The PDK used here is ASAP7 with modified .lib files: the timing, capacitance and power values were changed, while the .lef, .gds and wire RC files are unchanged. All results below are for the modified .lib, and differ from what the original PDK gives.

--- src/rtl/mult_pkg.sv ---
// Shared types and defaults for the shift-and-add multiplier controller.
package mult_pkg;

    // Default operand width in bits; the product is twice this wide.
    localparam int unsigned MULT_WIDTH = 8;

    // Controller states, held in a single state register.
    typedef enum logic [1:0] {
        IDLE,
        LOAD,
        CALC,
        DONE
    } state_t;

    // Width of a counter that must be able to hold the value w.
    function automatic int unsigned cnt_width(input int unsigned w);
        return $clog2(w + 1);
    endfunction

endpackage

--- src/rtl/shift_add_mult_ctrl_if.sv ---
// Request/result bundle between the board control logic and the multiplier.
// The master drives the start pulse and operands; the slave (the multiplier)
// returns status and the held product.
interface shift_add_mult_ctrl_if
    import mult_pkg::*;
#(
    parameter int unsigned WIDTH = MULT_WIDTH,
    parameter int unsigned CNT_W = cnt_width(WIDTH)
);

    logic                 start;
    logic [WIDTH-1:0]     op_a;
    logic [WIDTH-1:0]     op_b;
    logic                 busy;
    logic                 done;
    logic [2*WIDTH-1:0]   product;
    logic [CNT_W-1:0]     step_cnt;

    modport master (
        output start,
        output op_a,
        output op_b,
        input  busy,
        input  done,
        input  product,
        input  step_cnt
    );

    modport slave (
        input  start,
        input  op_a,
        input  op_b,
        output busy,
        output done,
        output product,
        output step_cnt
    );

endinterface

--- src/rtl/shift_add_mult_ctrl.sv ---
// Sequential unsigned WIDTH x WIDTH shift-and-add multiplier.
// One multiplier bit is consumed per CALC cycle; the product register is
// written only on entry to DONE and held until the next operation completes.
// Optional build macro MULT_EARLY_TERM_EN: leave CALC as soon as no multiplier
// bits remain set (at least one step is always executed).
module shift_add_mult_ctrl
    import mult_pkg::*;
#(
    parameter int unsigned WIDTH = MULT_WIDTH,
    parameter int unsigned CNT_W = cnt_width(WIDTH)
) (
    input  logic                  clock,
    input  logic                  reset,
    shift_add_mult_ctrl_if.slave  bus
);

    state_t               state_q, state_d;
    logic [2*WIDTH-1:0]   mcand_q, mcand_d;
    logic [WIDTH-1:0]     mplier_q, mplier_d;
    logic [2*WIDTH-1:0]   acc_q, acc_d;
    logic [2*WIDTH-1:0]   product_q, product_d;
    logic [CNT_W-1:0]     step_q, step_d;

    logic [2*WIDTH-1:0]   acc_sum;
    logic [WIDTH-1:0]     mplier_shift;
    logic [CNT_W-1:0]     step_inc;
    logic                 last_step;

    // Per-step arithmetic: conditional add, shifted multiplier, step count,
    // and whether this step ends the CALC phase.
    always_comb begin
        acc_sum      = acc_q + (mplier_q[0] ? mcand_q : '0);
        mplier_shift = mplier_q >> 1;
        step_inc     = step_q + CNT_W'(1);
`ifdef MULT_EARLY_TERM_EN
        last_step    = (step_inc == CNT_W'(WIDTH)) || (mplier_shift == '0);
`else
        last_step    = (step_inc == CNT_W'(WIDTH));
`endif
    end

    // Next-state and datapath updates; every register holds by default.
    always_comb begin
        state_d   = state_q;
        mcand_d   = mcand_q;
        mplier_d  = mplier_q;
        acc_d     = acc_q;
        product_d = product_q;
        step_d    = step_q;
        unique case (state_q)
            IDLE: begin
                if (bus.start) begin
                    // Operands are captured on the accepting edge so later
                    // changes on op_a/op_b cannot disturb the operation.
                    state_d  = LOAD;
                    mcand_d  = {{WIDTH{1'b0}}, bus.op_a};
                    mplier_d = bus.op_b;
                    acc_d    = '0;
                    step_d   = '0;
                end
            end
            LOAD: begin
                state_d = CALC;
            end
            CALC: begin
                acc_d    = acc_sum;
                mcand_d  = mcand_q << 1;
                mplier_d = mplier_shift;
                step_d   = step_inc;
                if (last_step) begin
                    state_d   = DONE;
                    product_d = acc_sum;
                end
            end
            DONE: begin
                state_d = IDLE;
            end
            default: begin
                state_d = IDLE;
            end
        endcase
    end

    // State and datapath registers, cleared asynchronously.
    always_ff @(posedge clock or negedge reset) begin
        if (!reset) begin
            state_q   <= IDLE;
            mcand_q   <= '0;
            mplier_q  <= '0;
            acc_q     <= '0;
            product_q <= '0;
            step_q    <= '0;
        end else begin
            state_q   <= state_d;
            mcand_q   <= mcand_d;
            mplier_q  <= mplier_d;
            acc_q     <= acc_d;
            product_q <= product_d;
            step_q    <= step_d;
        end
    end

    // Status outputs decode directly from the state register.
    always_comb begin
        bus.busy     = (state_q == LOAD) || (state_q == CALC);
        bus.done     = (state_q == DONE);
        bus.product  = product_q;
        bus.step_cnt = step_q;
    end

endmodule

--- src/flat_wrapper.sv ---
// flat-port wrapper written by rule: the top's interface ports become plain ports
module shift_add_mult_ctrl_flat import mult_pkg::*;
#(
    parameter int unsigned WIDTH = MULT_WIDTH,
    parameter int unsigned CNT_W = cnt_width(WIDTH)
)
  (clock, reset, bus_start, bus_op_a, bus_op_b, bus_busy, bus_done, bus_product, bus_step_cnt);
  shift_add_mult_ctrl_if #(.WIDTH(WIDTH), .CNT_W(CNT_W)) bus_i ();
  input  logic clock;
  input  logic reset;
  input wire logic [$bits(bus_i.start)-1:0] bus_start;
  input wire logic [$bits(bus_i.op_a)-1:0] bus_op_a;
  input wire logic [$bits(bus_i.op_b)-1:0] bus_op_b;
  output wire logic [$bits(bus_i.busy)-1:0] bus_busy;
  output wire logic [$bits(bus_i.done)-1:0] bus_done;
  output wire logic [$bits(bus_i.product)-1:0] bus_product;
  output wire logic [$bits(bus_i.step_cnt)-1:0] bus_step_cnt;
  assign bus_i.start = bus_start;
  assign bus_i.op_a = bus_op_a;
  assign bus_i.op_b = bus_op_b;
  assign bus_busy = bus_i.busy;
  assign bus_done = bus_i.done;
  assign bus_product = bus_i.product;
  assign bus_step_cnt = bus_i.step_cnt;
  shift_add_mult_ctrl #(.WIDTH(WIDTH), .CNT_W(CNT_W)) u_core (.clock(clock), .reset(reset), .bus(bus_i));
endmodule
--- config.mk ---
export PLATFORM = asap7
export DESIGN_NAME = shift_add_mult_ctrl_flat
export DESIGN_NICKNAME = d
export VERILOG_FILES = /design/src/rtl/mult_pkg.sv /design/src/rtl/shift_add_mult_ctrl_if.sv /design/src/rtl/shift_add_mult_ctrl.sv /design/src/flat_wrapper.sv
export SDC_FILE = /design/constraint.sdc
export NUM_CORES = 1
export LEC_CHECK = 0
export ABC_AREA = 1
export BUFFER_PORTS_ARGS = -buffer_cell BUFx4_ASAP7_75t_R
export CORE_ASPECT_RATIO = 0.6
export CORE_MARGIN = 2.5
export CORE_UTILIZATION = 35
export CORNER = TC
export DETAILED_ROUTE_END_ITERATION = 6
export HOLD_SLACK_MARGIN = 15.0
export PLACE_DENSITY = 0.54
export SETUP_SLACK_MARGIN = 2.0
export SLEW_MARGIN = 20
export SYNTH_ARGS = -nofsm -noshare
export SYNTH_HDL_FRONTEND = slang
export SYNTH_SLANG_ARGS = --single-unit
export TC_NLDM_LIB_FILES = /design/modified/asap7sc7p5t_AO_RVT_TT_nldm_211120.lib /design/modified/asap7sc7p5t_INVBUF_RVT_TT_nldm_220122.lib /design/modified/asap7sc7p5t_OA_RVT_TT_nldm_211120.lib /design/modified/asap7sc7p5t_SIMPLE_RVT_TT_nldm_211120.lib /design/modified/asap7sc7p5t_SEQ_RVT_TT_nldm_220123.lib
--- constraint.sdc ---
# times in ps, capacitances in fF
create_clock -name clock -period 750 [get_ports clock]
set_input_delay 37.5 -clock clock [delete_from_list [all_inputs] [get_ports clock]]
set_output_delay 37.5 -clock clock [all_outputs]
set_load 2 [all_outputs]
--- asap7_excerpts/config.mk ---
# Excerpt of asap7/config.mk
# The design's config.mk overrides what is set with ?=.
export DONT_USE_CELLS          = *x1p*_ASAP7* *xp*_ASAP7*
export DONT_USE_CELLS          += SDF* ICG*
export IO_PLACER_H             ?= M4
export IO_PLACER_V             ?= M5
export MIN_ROUTING_LAYER       ?= M2
export MIN_CLK_ROUTING_LAYER   ?= M4
export MAX_ROUTING_LAYER       ?= M7
--- asap7_excerpts/tech.lef ---
# Excerpt of asap7/lef/asap7_tech_1x_201209.lef
LAYER M1
  TYPE ROUTING ;
  DIRECTION VERTICAL ;
  PITCH 0.036 ;
  WIDTH 0.018 ;
END M1
LAYER M2
  TYPE ROUTING ;
  DIRECTION HORIZONTAL ;
  WIDTH 0.018 ;
  PITCH 0.045 0.036 ;
END M2
LAYER M3
  TYPE ROUTING ;
  DIRECTION VERTICAL ;
  PITCH 0.036 ;
  WIDTH 0.018 ;
END M3
LAYER M4
  TYPE ROUTING ;
  DIRECTION HORIZONTAL ;
  PITCH 0.048 ;
  WIDTH 0.024 ;
END M4
LAYER M5
  TYPE ROUTING ;
  DIRECTION VERTICAL ;
  PITCH 0.048 ;
  WIDTH 0.024 ;
END M5
LAYER M6
  TYPE ROUTING ;
  DIRECTION HORIZONTAL ;
  PITCH 0.064 ;
  WIDTH 0.032 ;
END M6
LAYER M7
  TYPE ROUTING ;
  DIRECTION VERTICAL ;
  PITCH 0.064 ;
  WIDTH 0.032 ;
  TYPE ROUTING ;
  DIRECTION VERTICAL ;
END M7
# Excerpt of asap7/lef/asap7sc7p5t_28_R_1x_220121a.lef
SITE asap7sc7p5t
  CLASS CORE ;
  SIZE 0.054 BY 0.270 ;
END asap7sc7p5t
--- asap7_excerpts/setRC.tcl ---
# Excerpt of asap7/setRC.tcl
# kohm/um and fF/um, for estimates until the routed wires are extracted.
set_layer_rc -layer M2 -resistance 4.62311E-02 -capacitance 1.84542E-01
set_layer_rc -layer M3 -resistance 3.63251E-02 -capacitance 1.53955E-01
set_layer_rc -layer M4 -resistance 2.03083E-02 -capacitance 1.89434E-01
set_layer_rc -layer M5 -resistance 1.93005E-02 -capacitance 1.71593E-01
set_layer_rc -layer M6 -resistance 1.18619E-02 -capacitance 1.76146E-01
set_layer_rc -layer M7 -resistance 1.25311E-02 -capacitance 1.47030E-01
set_wire_rc -signal -resistance 3.23151E-02 -capacitance 1.73323E-01
set_wire_rc -clock -resistance 5.13971E-02 -capacitance 1.44549E-01
--- asap7_excerpts/modified/cells.lib ---
/* Modified .lib (not the original ASAP7 values) */
/* Excerpt of the modified library that the flow read. Cells: for some kinds of gate, the type with
   the most instances after synthesis. It also covers part of the worst setup path after layout.
   Delay tables are given for some arcs of that path, cut to the rows and columns near its slews and
   loads. Where several tables fit an arc's edges, the slowest sets its delay; tables that set no
   delay on this path are left out. The other tables are samples, cut to their first index points.
   All files have the units and conditions of the first. Other cells, attributes and tables are
   omitted. */
/* /design/modified/asap7sc7p5t_AO_RVT_TT_nldm_211120.lib (modified) */
library (asap7sc7p5t_AO_RVT_TT_nldm_211120) {
  delay_model : table_lookup;
  capacitive_load_unit (1,ff);
  leakage_power_unit : "1pW";
  time_unit : "1ps";
  voltage_unit : "1V";
  input_threshold_pct_fall : 50;
  input_threshold_pct_rise : 50;
  nom_voltage : 0.7;
  output_threshold_pct_fall : 50;
  output_threshold_pct_rise : 50;
  slew_lower_threshold_pct_fall : 10;
  slew_lower_threshold_pct_rise : 10;
  slew_upper_threshold_pct_fall : 90;
  slew_upper_threshold_pct_rise : 90;
  lu_table_template (delay_template_7x7_x1) {
    variable_1 : input_net_transition;
    variable_2 : total_output_net_capacitance;
  }
  power_lut_template (power_template_7x7_x1) {
    variable_1 : input_transition_time;
    variable_2 : total_output_net_capacitance;
  }
  cell (AO21x1_ASAP7_75t_R) {
    area : 0.08748;
    leakage_power () {
      value : 154.093;
    }
    pin (Y) {
      direction : output;
      function : "(A1 * A2) + (B)";
      timing () {
        related_pin : "B";
        timing_sense : positive_unate;
        timing_type : combinational;
        when : "(!A1 * A2)";
        cell_fall (delay_template_7x7_x1) {
          index_1 ("40, 80");
          index_2 ("0.72, 1.44");
          values ( \
            "42.8337, 47.4711", \
            "52.0205, 56.873" \
          );
        }
      }
      internal_power () {
        related_pin : "B";
        when : "(!A1 * !A2)";
        rise_power (power_template_7x7_x1) {
          index_1 ("5, 10");
          index_2 ("0.72, 1.44, 2.88");
          values ( \
            "0.146554, 0.152433, 0.157245", \
            "0.140522, 0.146069, 0.151058" \
          );
        }
      }
    }
    pin (A1) {
      direction : input;
      capacitance : 0.828477;
    }
    pin (A2) {
      direction : input;
      capacitance : 0.84933;
    }
    pin (B) {
      direction : input;
      capacitance : 0.850398;
    }
  }
}
/* /design/modified/asap7sc7p5t_INVBUF_RVT_TT_nldm_220122.lib (modified) */
library (asap7sc7p5t_INVBUF_RVT_TT_nldm_211120) {
  lu_table_template (delay_template_7x7_x1) {
    variable_1 : input_net_transition;
    variable_2 : total_output_net_capacitance;
  }
  cell (BUFx2_ASAP7_75t_R) {
    area : 0.0729;
    leakage_power () {
      value : 121.419;
    }
    pin (Y) {
      direction : output;
      function : "A";
      timing () {
        related_pin : "A";
        timing_sense : positive_unate;
        timing_type : combinational;
        cell_rise (delay_template_7x7_x1) {
          index_1 ("5, 10, 20");
          index_2 ("1.44, 2.88, 5.76");
          values ( \
            "17.3105, 20.6996, 26.8069", \
            "19.1276, 22.4455, 28.6647", \
            "22.4298, 25.7702, 31.8505" \
          );
        }
      }
    }
    pin (A) {
      direction : input;
      capacitance : 0.587707;
    }
  }
  cell (INVx1_ASAP7_75t_R) {
    area : 0.04374;
    leakage_power () {
      value : 62.9253;
    }
    pin (Y) {
      direction : output;
      function : "!A";
    }
    pin (A) {
      direction : input;
      capacitance : 0.929892;
    }
  }
  cell (INVx2_ASAP7_75t_R) {
    area : 0.05832;
    pin (Y) {
      direction : output;
      function : "!A";
      timing () {
        related_pin : "A";
        timing_sense : negative_unate;
        timing_type : combinational;
        cell_rise (delay_template_7x7_x1) {
          index_1 ("40, 80, 160");
          index_2 ("1.44, 2.88, 5.76, 11.52, 23.04, 46.08, 92.16");
          values ( \
            "20.8165, 28.1169, 38.9357, 55.4403, 87.051, 150.612, 278.337", \
            "28.0349, 38.1396, 53.3404, 75.4166, 108.469, 172.012, 299.432", \
            "37.8374, 51.7796, 73.1682, 103.715, 147.991, 215.242, 341.295" \
          );
        }
      }
    }
    pin (A) {
      direction : input;
      capacitance : 1.78921;
    }
  }
}
/* /design/modified/asap7sc7p5t_OA_RVT_TT_nldm_211120.lib (modified) */
library (asap7sc7p5t_OA_RVT_TT_nldm_211120) {
  lu_table_template (delay_template_7x7_x1) {
    variable_1 : input_net_transition;
    variable_2 : total_output_net_capacitance;
  }
  power_lut_template (power_template_7x7_x1) {
    variable_1 : input_transition_time;
    variable_2 : total_output_net_capacitance;
  }
  cell (OAI21x1_ASAP7_75t_R) {
    area : 0.11664;
    leakage_power () {
      value : 99.4604;
    }
    pin (Y) {
      direction : output;
      function : "(!A1 * !A2) + (!B)";
      timing () {
        related_pin : "A1";
        timing_sense : negative_unate;
        timing_type : combinational;
        cell_rise (delay_template_7x7_x1) {
          index_1 ("5, 10, 20");
          index_2 ("0.72, 1.44, 2.88");
          values ( \
            "11.4681, 14.6314, 20.9093", \
            "13.1519, 16.347, 22.6645", \
            "16.6447, 20.0055, 26.3451" \
          );
        }
      }
      internal_power () {
        related_pin : "B";
        when : "(!A1 * A2)";
        rise_power (power_template_7x7_x1) {
          index_1 ("5, 10");
          index_2 ("0.72, 1.44");
          values ( \
            "0.306014, 0.309301", \
            "0.297101, 0.303053" \
          );
        }
      }
    }
    pin (A1) {
      direction : input;
      capacitance : 1.33488;
    }
    pin (A2) {
      direction : input;
      capacitance : 1.143;
    }
    pin (B) {
      direction : input;
      capacitance : 1.50083;
    }
  }
}
/* /design/modified/asap7sc7p5t_SIMPLE_RVT_TT_nldm_211120.lib (modified) */
library (asap7sc7p5t_SIMPLE_RVT_TT_nldm_211120) {
  lu_table_template (delay_template_7x7_x1) {
    variable_1 : input_net_transition;
    variable_2 : total_output_net_capacitance;
  }
  cell (AND3x1_ASAP7_75t_R) {
    area : 0.08748;
    leakage_power () {
      value : 66.5016;
    }
    pin (Y) {
      direction : output;
      function : "(A * B * C)";
      timing () {
        related_pin : "A";
        timing_sense : positive_unate;
        timing_type : combinational;
        cell_rise (delay_template_7x7_x1) {
          index_1 ("5, 10");
          index_2 ("0.72, 1.44");
          values ( \
            "29.7884, 34.9324", \
            "31.5506, 36.759" \
          );
        }
      }
    }
    pin (A) {
      direction : input;
      capacitance : 0.583857;
    }
    pin (B) {
      direction : input;
      capacitance : 0.547485;
    }
    pin (C) {
      direction : input;
      capacitance : 0.546767;
    }
  }
  cell (FAx1_ASAP7_75t_R) {
    area : 0.20412;
    leakage_power () {
      value : 195.214;
    }
    pin (CON) {
      direction : output;
      function : "(!A * !B) + (!A * !CI) + (!B * !CI)";
      timing () {
        related_pin : "A";
        timing_sense : negative_unate;
        timing_type : combinational;
        cell_rise (delay_template_7x7_x1) {
          index_1 ("5, 10, 20");
          index_2 ("0.72, 1.44");
          values ( \
            "23.5095, 30.4058", \
            "25.4677, 32.4299", \
            "28.9718, 35.9253" \
          );
        }
      }
    }
    pin (SN) {
      direction : output;
      function : "(A * B * !CI) + (A * !B * CI) + (!A * B * CI) + (!A * !B * !CI)";
    }
    pin (A) {
      direction : input;
      capacitance : 2.42986;
    }
    pin (B) {
      direction : input;
      capacitance : 2.65562;
    }
    pin (CI) {
      direction : input;
      capacitance : 1.98763;
    }
  }
  cell (NAND2x1_ASAP7_75t_R) {
    area : 0.08748;
    leakage_power () {
      value : 71.1637;
    }
    pin (Y) {
      direction : output;
      function : "(!A) + (!B)";
      timing () {
        related_pin : "A";
        timing_sense : negative_unate;
        timing_type : combinational;
        cell_rise (delay_template_7x7_x1) {
          index_1 ("5, 10");
          index_2 ("0.72, 1.44");
          values ( \
            "14.4242, 18.5444", \
            "16.8086, 21.0641" \
          );
        }
      }
    }
    pin (A) {
      direction : input;
      capacitance : 1.48527;
    }
    pin (B) {
      direction : input;
      capacitance : 1.4855;
    }
  }
  cell (NOR2x1_ASAP7_75t_R) {
    area : 0.08748;
    leakage_power () {
      value : 61.5471;
    }
    pin (Y) {
      direction : output;
      function : "(!A * !B)";
      timing () {
        related_pin : "A";
        timing_sense : negative_unate;
        timing_type : combinational;
        cell_fall (delay_template_7x7_x1) {
          index_1 ("40, 80, 160, 320");
          index_2 ("0.72, 1.44, 2.88");
          values ( \
            "24.4474, 29.6864, 37.8878", \
            "33.0566, 39.7015, 51.0278", \
            "44.6785, 53.7955, 69.2069", \
            "61.1838, 73.401, 94.021" \
          );
        }
      }
    }
    pin (A) {
      direction : input;
      capacitance : 1.15156;
    }
    pin (B) {
      direction : input;
      capacitance : 1.16976;
    }
  }
  cell (NOR2x2_ASAP7_75t_R) {
    area : 0.1458;
    pin (Y) {
      direction : output;
      function : "(!A * !B)";
      timing () {
        related_pin : "B";
        timing_sense : negative_unate;
        timing_type : combinational;
        cell_fall (delay_template_7x7_x1) {
          index_1 ("40, 80, 160");
          index_2 ("5.76, 11.52, 23.04");
          values ( \
            "35.5628, 49.4201, 74.643", \
            "47.6331, 65.9979, 94.4114", \
            "64.1168, 89.3641, 127.177" \
          );
        }
      }
    }
    pin (A) {
      direction : input;
      capacitance : 2.22041;
    }
    pin (B) {
      direction : input;
      capacitance : 2.35845;
    }
  }
  cell (OR2x2_ASAP7_75t_R) {
    area : 0.08748;
    leakage_power () {
      value : 90.1116;
    }
    pin (Y) {
      direction : output;
      function : "(A) + (B)";
      timing () {
        related_pin : "A";
        timing_sense : positive_unate;
        timing_type : combinational;
        cell_rise (delay_template_7x7_x1) {
          index_1 ("5, 10");
          index_2 ("1.44, 2.88");
          values ( \
            "18.3163, 21.6561", \
            "20.0628, 23.4184" \
          );
        }
      }
    }
    pin (A) {
      direction : input;
      capacitance : 0.547254;
    }
    pin (B) {
      direction : input;
      capacitance : 0.562425;
    }
  }
  cell (TIEHIx1_ASAP7_75t_R) {
    area : 0.04374;
    leakage_power () {
      value : 0.911906;
    }
    pin (H) {
      direction : output;
      function : "1";
    }
  }
  cell (XOR2x2_ASAP7_75t_R) {
    area : 0.16038;
    leakage_power () {
      value : 272.796;
    }
    pin (Y) {
      direction : output;
      function : "(A * !B) + (!A * B)";
      timing () {
        related_pin : "A";
        timing_sense : positive_unate;
        timing_type : combinational;
        when : "!B";
        cell_rise (delay_template_7x7_x1) {
          index_1 ("5, 10, 20");
          index_2 ("1.44, 2.88");
          values ( \
            "22.8453, 26.7198", \
            "24.0417, 27.9135", \
            "26.26, 30.1138" \
          );
        }
      }
    }
    pin (A) {
      direction : input;
      capacitance : 1.0958;
    }
    pin (B) {
      direction : input;
      capacitance : 1.15672;
    }
  }
}
/* /design/modified/asap7sc7p5t_SEQ_RVT_TT_nldm_220123.lib (modified) */
library (asap7sc7p5t_SEQ_RVT_TT_nldm_220123) {
  lu_table_template (delay_template_7x7) {
    variable_1 : input_net_transition;
    variable_2 : total_output_net_capacitance;
  }
  power_lut_template (passive_power_template_7x1) {
    variable_1 : input_transition_time;
  }
  cell (DFFASRHQNx1_ASAP7_75t_R) {
    area : 0.37908;
    leakage_power () {
      value : 285.669;
    }
    pin (QN) {
      direction : output;
      function : "IQN";
      timing () {
        related_pin : "CLK";
        timing_sense : non_unate;
        timing_type : rising_edge;
        cell_fall (delay_template_7x7) {
          index_1 ("20, 40, 80");
          index_2 ("11.52, 23.04");
          values ( \
            "122.389, 166.592", \
            "128.872, 173.041", \
            "138.252, 182.432" \
          );
        }
      }
    }
    pin (CLK) {
      direction : input;
      capacitance : 0.560108;
      internal_power () {
        when : "(!D * !RESETN * !SETN * !QN)";
        rise_power (passive_power_template_7x1) {
          index_1 ("5, 10, 20");
          values ( \
            "0.301726, 0.298442, 0.292928" \
          );
        }
      }
    }
    pin (D) {
      direction : input;
      capacitance : 0.679632;
    }
    pin (RESETN) {
      direction : input;
      capacitance : 0.895146;
    }
    pin (SETN) {
      direction : input;
      capacitance : 1.30613;
    }
    ff (IQN,IQNN) {
      clear : "!SETN";
      clocked_on : "CLK";
      next_state : "!D";
      preset : "!RESETN";
    }
  }
}
# results with the modified .lib
# Yosys cells after proc, flatten, opt, wreduce, memory -nomap -nowiden
# Cells that the tools add are included.
# Widths: inputs -> output; s select.
# totals
mem_bits_ro	0
regBits	62
mem_count	0
latch_bits	0
out_inout_bits	22
ram_bits	0
# op_classes
add_sub_neg	2
shift	0
reduce_logical	6
div	0
n_eq_ne	6
order_cmp	0
multipliers	0
mux	12
bitwise_logic	0
# ops
operator	count
$pmux 16 s2	2
$mux 16	3
$add 16x16->16	1
$pmux 8 s2	1
$mux 8	1
$pmux 2 s4	1
$pmux 4 s2	1
$reduce_and 2->1	3
$add 4x1->4 const B	1
$eq 2x2->1 const B	2
$eq 4x4->1 const B	1
$mux 2	2
$mux 4	1
$eq 2x1->1 const B	1
$logic_not 2->1	1
$ne 2x1->1 const B	1
$ne 2x2->1 const B	1
$reduce_bool 2->1	1
$logic_or 1x1->1	1

# Depth between registers and ports, before layout
# depth
depth_word	4
ltp_mapped	13
depth_no_buf	10

# Least setup slack after synthesis
# OpenSTA, ideal clock, no wires.
# synth_path
path_kind	register -> register
start	register u_core.mplier_q[0]
end	register u_core.product_q[14] (netlist: u_core.bus.product[14])
arrival_time_ps	450.8
setup_time_ps	31.6
slack_ps	267.6
required_ps	718.4
stages_incl_launch_ff	14
n_path_buf	3
cell_sequence	DFFASRHQNx1 -> BUFx4f -> BUFx4f -> BUFx4f -> NOR2x1 -> INVx1 -> FAx1 -> INVx1 -> NOR3x1 -> OAI21x1 -> NOR2x1 -> NOR2x1 -> XNOR2x2 -> OAI21x1
# synth_between
elab_chain_cells	2
# synth_lines
element	line	rtl
start, declared	shift_add_mult_ctrl.sv:19	logic [WIDTH-1:0] mplier_q, mplier_d;
start signal, assigned	shift_add_mult_ctrl.sv:96	mplier_q <= mplier_d;
$mux 16	shift_add_mult_ctrl.sv:32	acc_sum = acc_q + (mplier_q[0] ? mcand_q : '0);
$add 16x16->16	shift_add_mult_ctrl.sv:32	
end signal, assigned	shift_add_mult_ctrl.sv:98	product_q <= product_d;
end, declared	shift_add_mult_ctrl.sv:21	logic [2*WIDTH-1:0] product_q, product_d;
# No other way between the ends.
# A chain may end at the register's enable or synchronous reset.

# Worst setup path after layout
# layout_path
start	register u_core.state_q[0]
end	register u_core.product_q[6] (netlist: u_core.bus.product[6])
# layout_between
elab_chain_cells	2
# layout_lines
element	line	rtl
start, declared	shift_add_mult_ctrl.sv:17	state_t state_q, state_d;
start signal, assigned	shift_add_mult_ctrl.sv:94	state_q <= state_d;
$eq 2x2->1	shift_add_mult_ctrl.sv:50	unique case (state_q)
$reduce_and 2->1 (no source line)	--	
# No other way between the ends.

# Use of the excerpt's cells after synthesis
# synth_cell_usage
cell	count	total_area_um2
INVx1	63	2.756
DFFASRHQNx1	62	23.503
OAI21x1	40	4.666
AO21x1	40	3.499
NOR2x1	30	2.624
NAND2x1	26	2.274
OR2x2	24	2.100
XOR2x2	18	2.887
BUFx2	10	0.729
INVx2	4	0.233
AND3x1	3	0.262
FAx1	1	0.204
NOR2x2	1	0.146
TIEHIx1	1	0.044
types not in the excerpt (14)	94	10.993
all cells	417	56.920

# Cell delays on the worst setup path of the routed design
# With extracted wires. A load is pins plus wire; the timer also models wire resistance, so a delay can differ from the table's value at that load.
# layout_path_start
path_kind	register -> register
launch_clk_at_ps	63.9
# layout_path_arcs
cell	arc	edges	wire_delay_in_ps	in_slew_ps	load_fF	cell_delay_ps
DFFASRHQNx1	CLK->QN	rise->fall	0.0	22.1	16.42	139.0
INVx2	A->Y	fall->rise	6.3	152.7	2.43	46.2
NOR2x2	B->Y	rise->fall	0.2	56.7	21.10	77.1
INVx2	A->Y	fall->rise	1.3	124.5	1.89	37.2
NOR2x1	A->Y	rise->fall	0.1	45.3	2.56	37.6
INVx2	A->Y	fall->rise	0.2	40.2	32.92	108.9
NOR2x1	A->Y	rise->fall	10.8	223.4	0.99	55.0
AO21x1	B->Y	fall->fall	0.1	59.0	0.72	47.2
# layout_capture
arrival_time_ps	631.2
required_ps	806.8
slack_ps	175.6

# results with the modified .lib
==> impl_metrics.csv <==
group,metric,value,unit
outcome,status,"completed",
yosys,avgSynthCellArea,0.1365,um^2
layout,num_antenna_cells,0,
setup_path,worstSetupPathType,"register to register",
setup_path,critical_path.top_delay_family,"buffers and inverters",
drt,drtIter0Drc,51,
cts,cts_hold_buf,1,
cts,clk_path_buf_depth,2,
cts,path_clk_slew,23,ps
placement,post-place-ws,184.9,ps
cts,cts_made_buffers,9,
die,pin_count,41,
yosys,synth-seq-cells,62,
die,dieArea,319.3,um^2
pwr,worst_ir_drop_vdd,2.682,mV
setup_path,crit_buf_inv,3,
yosys,syn_area,56.92,um^2
drt,wl_per_cell,2.024,um
drt,dr.pass1.iters,3,
die,fp.dieW,21.46,um
yosys,ys_seq_area_frac,0.4129,
timing,post-route-min-period,574.4,ps
grt,grt_pass1_vias,3510,
timing,slew_headroom,0.3017,
drt,ant_nets,0,
pwr,power_density,9859,mW/mm^2
yosys,ys_async_sr_fraction,1.000,
grt,grtUsageTotal,0.04567,
pwr,leakage,0.04574,uW
placement,gp_congestion,0.5457,
setup_path,startpoint_type,"register",
die,start_util,0.3669,
timing,tightest_slew,223.5,ps
die,die_h,14.88,um
cts,post-cts-setup-buffers,0,
cts,post_cts_resized,0,
layout,stdcell_count,588,
grt,grt_overflow_total,0,
cts,htree_levels,3,
setup_path,slowest_stage,"DFFASRHQNx1",
drt,avgViaCountPerCell,6.614,
layout,final_nets,536,
placement,placedCellCount,573,
layout,syn2layout_area_growth,16.01,%
setup_path,crit_fanout,22,
yosys,yosysWarnings,1,
setup_path,crit_chain,"INVx2 > NOR2x2 > INVx2 > NOR2x1 > INVx2 > NOR2x1 > AO21x1",
drt,route.detailed.drc,0,
layout,final_cell_mix,"INVx1, DFFASRHQNx1, TIEHIx1",
cts,clock-sinks,62,
timing,drv_slew,0,
layout,drive_above_1_share,0.2915,
hold_path,min_path_type,"input port to register",
drt,vias,3889,
layout,multiInputGateArea,28.53,um^2
yosys,syn_inst,417,
placement,hpwlAfterDp,891.1,um
die,coreArea,155.1,um^2
timing,tns,0,ps
placement,port-buffer-count,40,
cts,clk_latency,65,ps
timing,setup_viol,0,
timing,finalClockSkew,4.281,ps
grt,grt_first_pass_wirelength,1878,um
yosys,synth_cell_types,28,
setup_path,slowest_delay,139,ps
timing,period_share,0.7659,
setup_path,crit_top_cell,"INVx2",
setup_path,required,807,ps
drt,drt-total-wl,1190,um
cts,cts_tree,"done",
cts,cts_root_buf,"BUFx4",
layout,seqCellArea,23.50,um^2
yosys,synth_ff_type,"DFFASRHQNx1",
timing,grt_setup_unrepaired,"no",
timing,setup_ws,175.6,ps
setup_path,cp-end-kind,"register",
timing,timing.fmax,1741,MHz
layout,final.fill_count,789,
setup_path,crit_arrival,631,ps
flow_run,cap_violations,0,
grt,grt_max_degree,63,
timing,finalHoldViolations,0,
die,num_rows,35,
## synthesized netlist by cell type (10+ instances only)
library cell   n  area [um^2]
BUFx2         10       0.7290
XOR2x2        18        2.887
NOR2x1        30        2.624
OAI21x1       40        4.666
XNOR2x2       12        1.925
OA21x2        28        2.858
NAND2x1       26        2.274
INVx1         63        2.756
OR3x1         10       0.8748
DFFASRHQNx1   62        23.50
AO32x1        13        1.516
AO21x1        40        3.499
OR2x2         24        2.100
## state kept, by name (all words and copies together) (netlist names)
name	flops
u_core.acc_q	16
u_core.bus.product	16
u_core.mcand_q	16
u_core.mplier_q	8
u_core.bus.step_cnt	4
u_core.state_q	2
## per-layer routing
metal  routed length, um  GRT usage  up-vias
M1                     -          -     1487
M2                   558     0.1167     2182
M3                   485    0.07611      185
M4                   119    0.02140       35
M5                    27    0.01026        0
M6                     0          0        0
M7                     0          0        -
## cell type report
type | count | area share
Inverter | 68 | 0.04659
Tie cell | 62 | 0.04107
Multi-Input combinational cell | 267 | 0.4321
Sequential cell | 62 | 0.3559
Clock buffer | 13 | 0.02407
Tap cell | 70 | 0.03091
Timing Repair Buffer | 46 | 0.06933
## tightest hold or removal path, cell delays in order
cell	delay [ps]
BUFx4	22
AO21x1	30
OA21x2	19
## through the flow
stage	area [um^2]	power [uW]	hold slack [ps]	util
4_1_cts	65.96	655.9	15.85	0.4252
5_1_grt	66.03	677.8	21.05	0.4257
3_5_place_dp	64.30	569.6	73.96	0.4145
2_1_floorplan	59.59	527.1	13.37	-
3_3_place_gp	64.30	566.5	71.84	0.4145
6_report	66.03	651.0	25.51	0.4257
## where the power goes
| part | internal, uW | switching, uW | leakage [uW] |
|---|---|---|---|
| clock network | 46.5 | 39.7 | 0.00178 |
| logic | 164 | 210 | 0.0343 |
| registers | 147 | 44.1 | 0.00964 |
## kinds of logic after synthesis
| group | synth area share |
|---|---|
| buffers and inverters | 0.08504 |
| other | 0.0007684 |
| AOI/OAI and AO/OA | 0.2508 |
| adders and majority gates | 0.003586 |
| and+or+nand+nor | 0.1624 |
| xor gates and xnor gates | 0.08453 |
| DFF | 0.4129 |
## path summary, 6_finish.rpt
| path | from | endpoint | slack [ps] | cells past startpoint |
|---|---|---|---|---|
| max | u_core.state_q[0] | u_core.bus.product[6] | 176 | 7 |
| min | bus_op_b[3] | u_core.mplier_q[3] | 26 | 3 |
| max reg2reg | u_core.state_q[0] | u_core.bus.product[6] | 176 | 7 |
| min reg2reg | u_core.acc_q[5] | u_core.acc_q[5] | 85 | 1 |
| max in group asynchronous | reset | u_core.acc_q[13] | 669 | 3 |
| min in group asynchronous | reset | u_core.bus.product[8] | 27 | 3 |
Note: power is estimated with default switching activity, not from simulation.
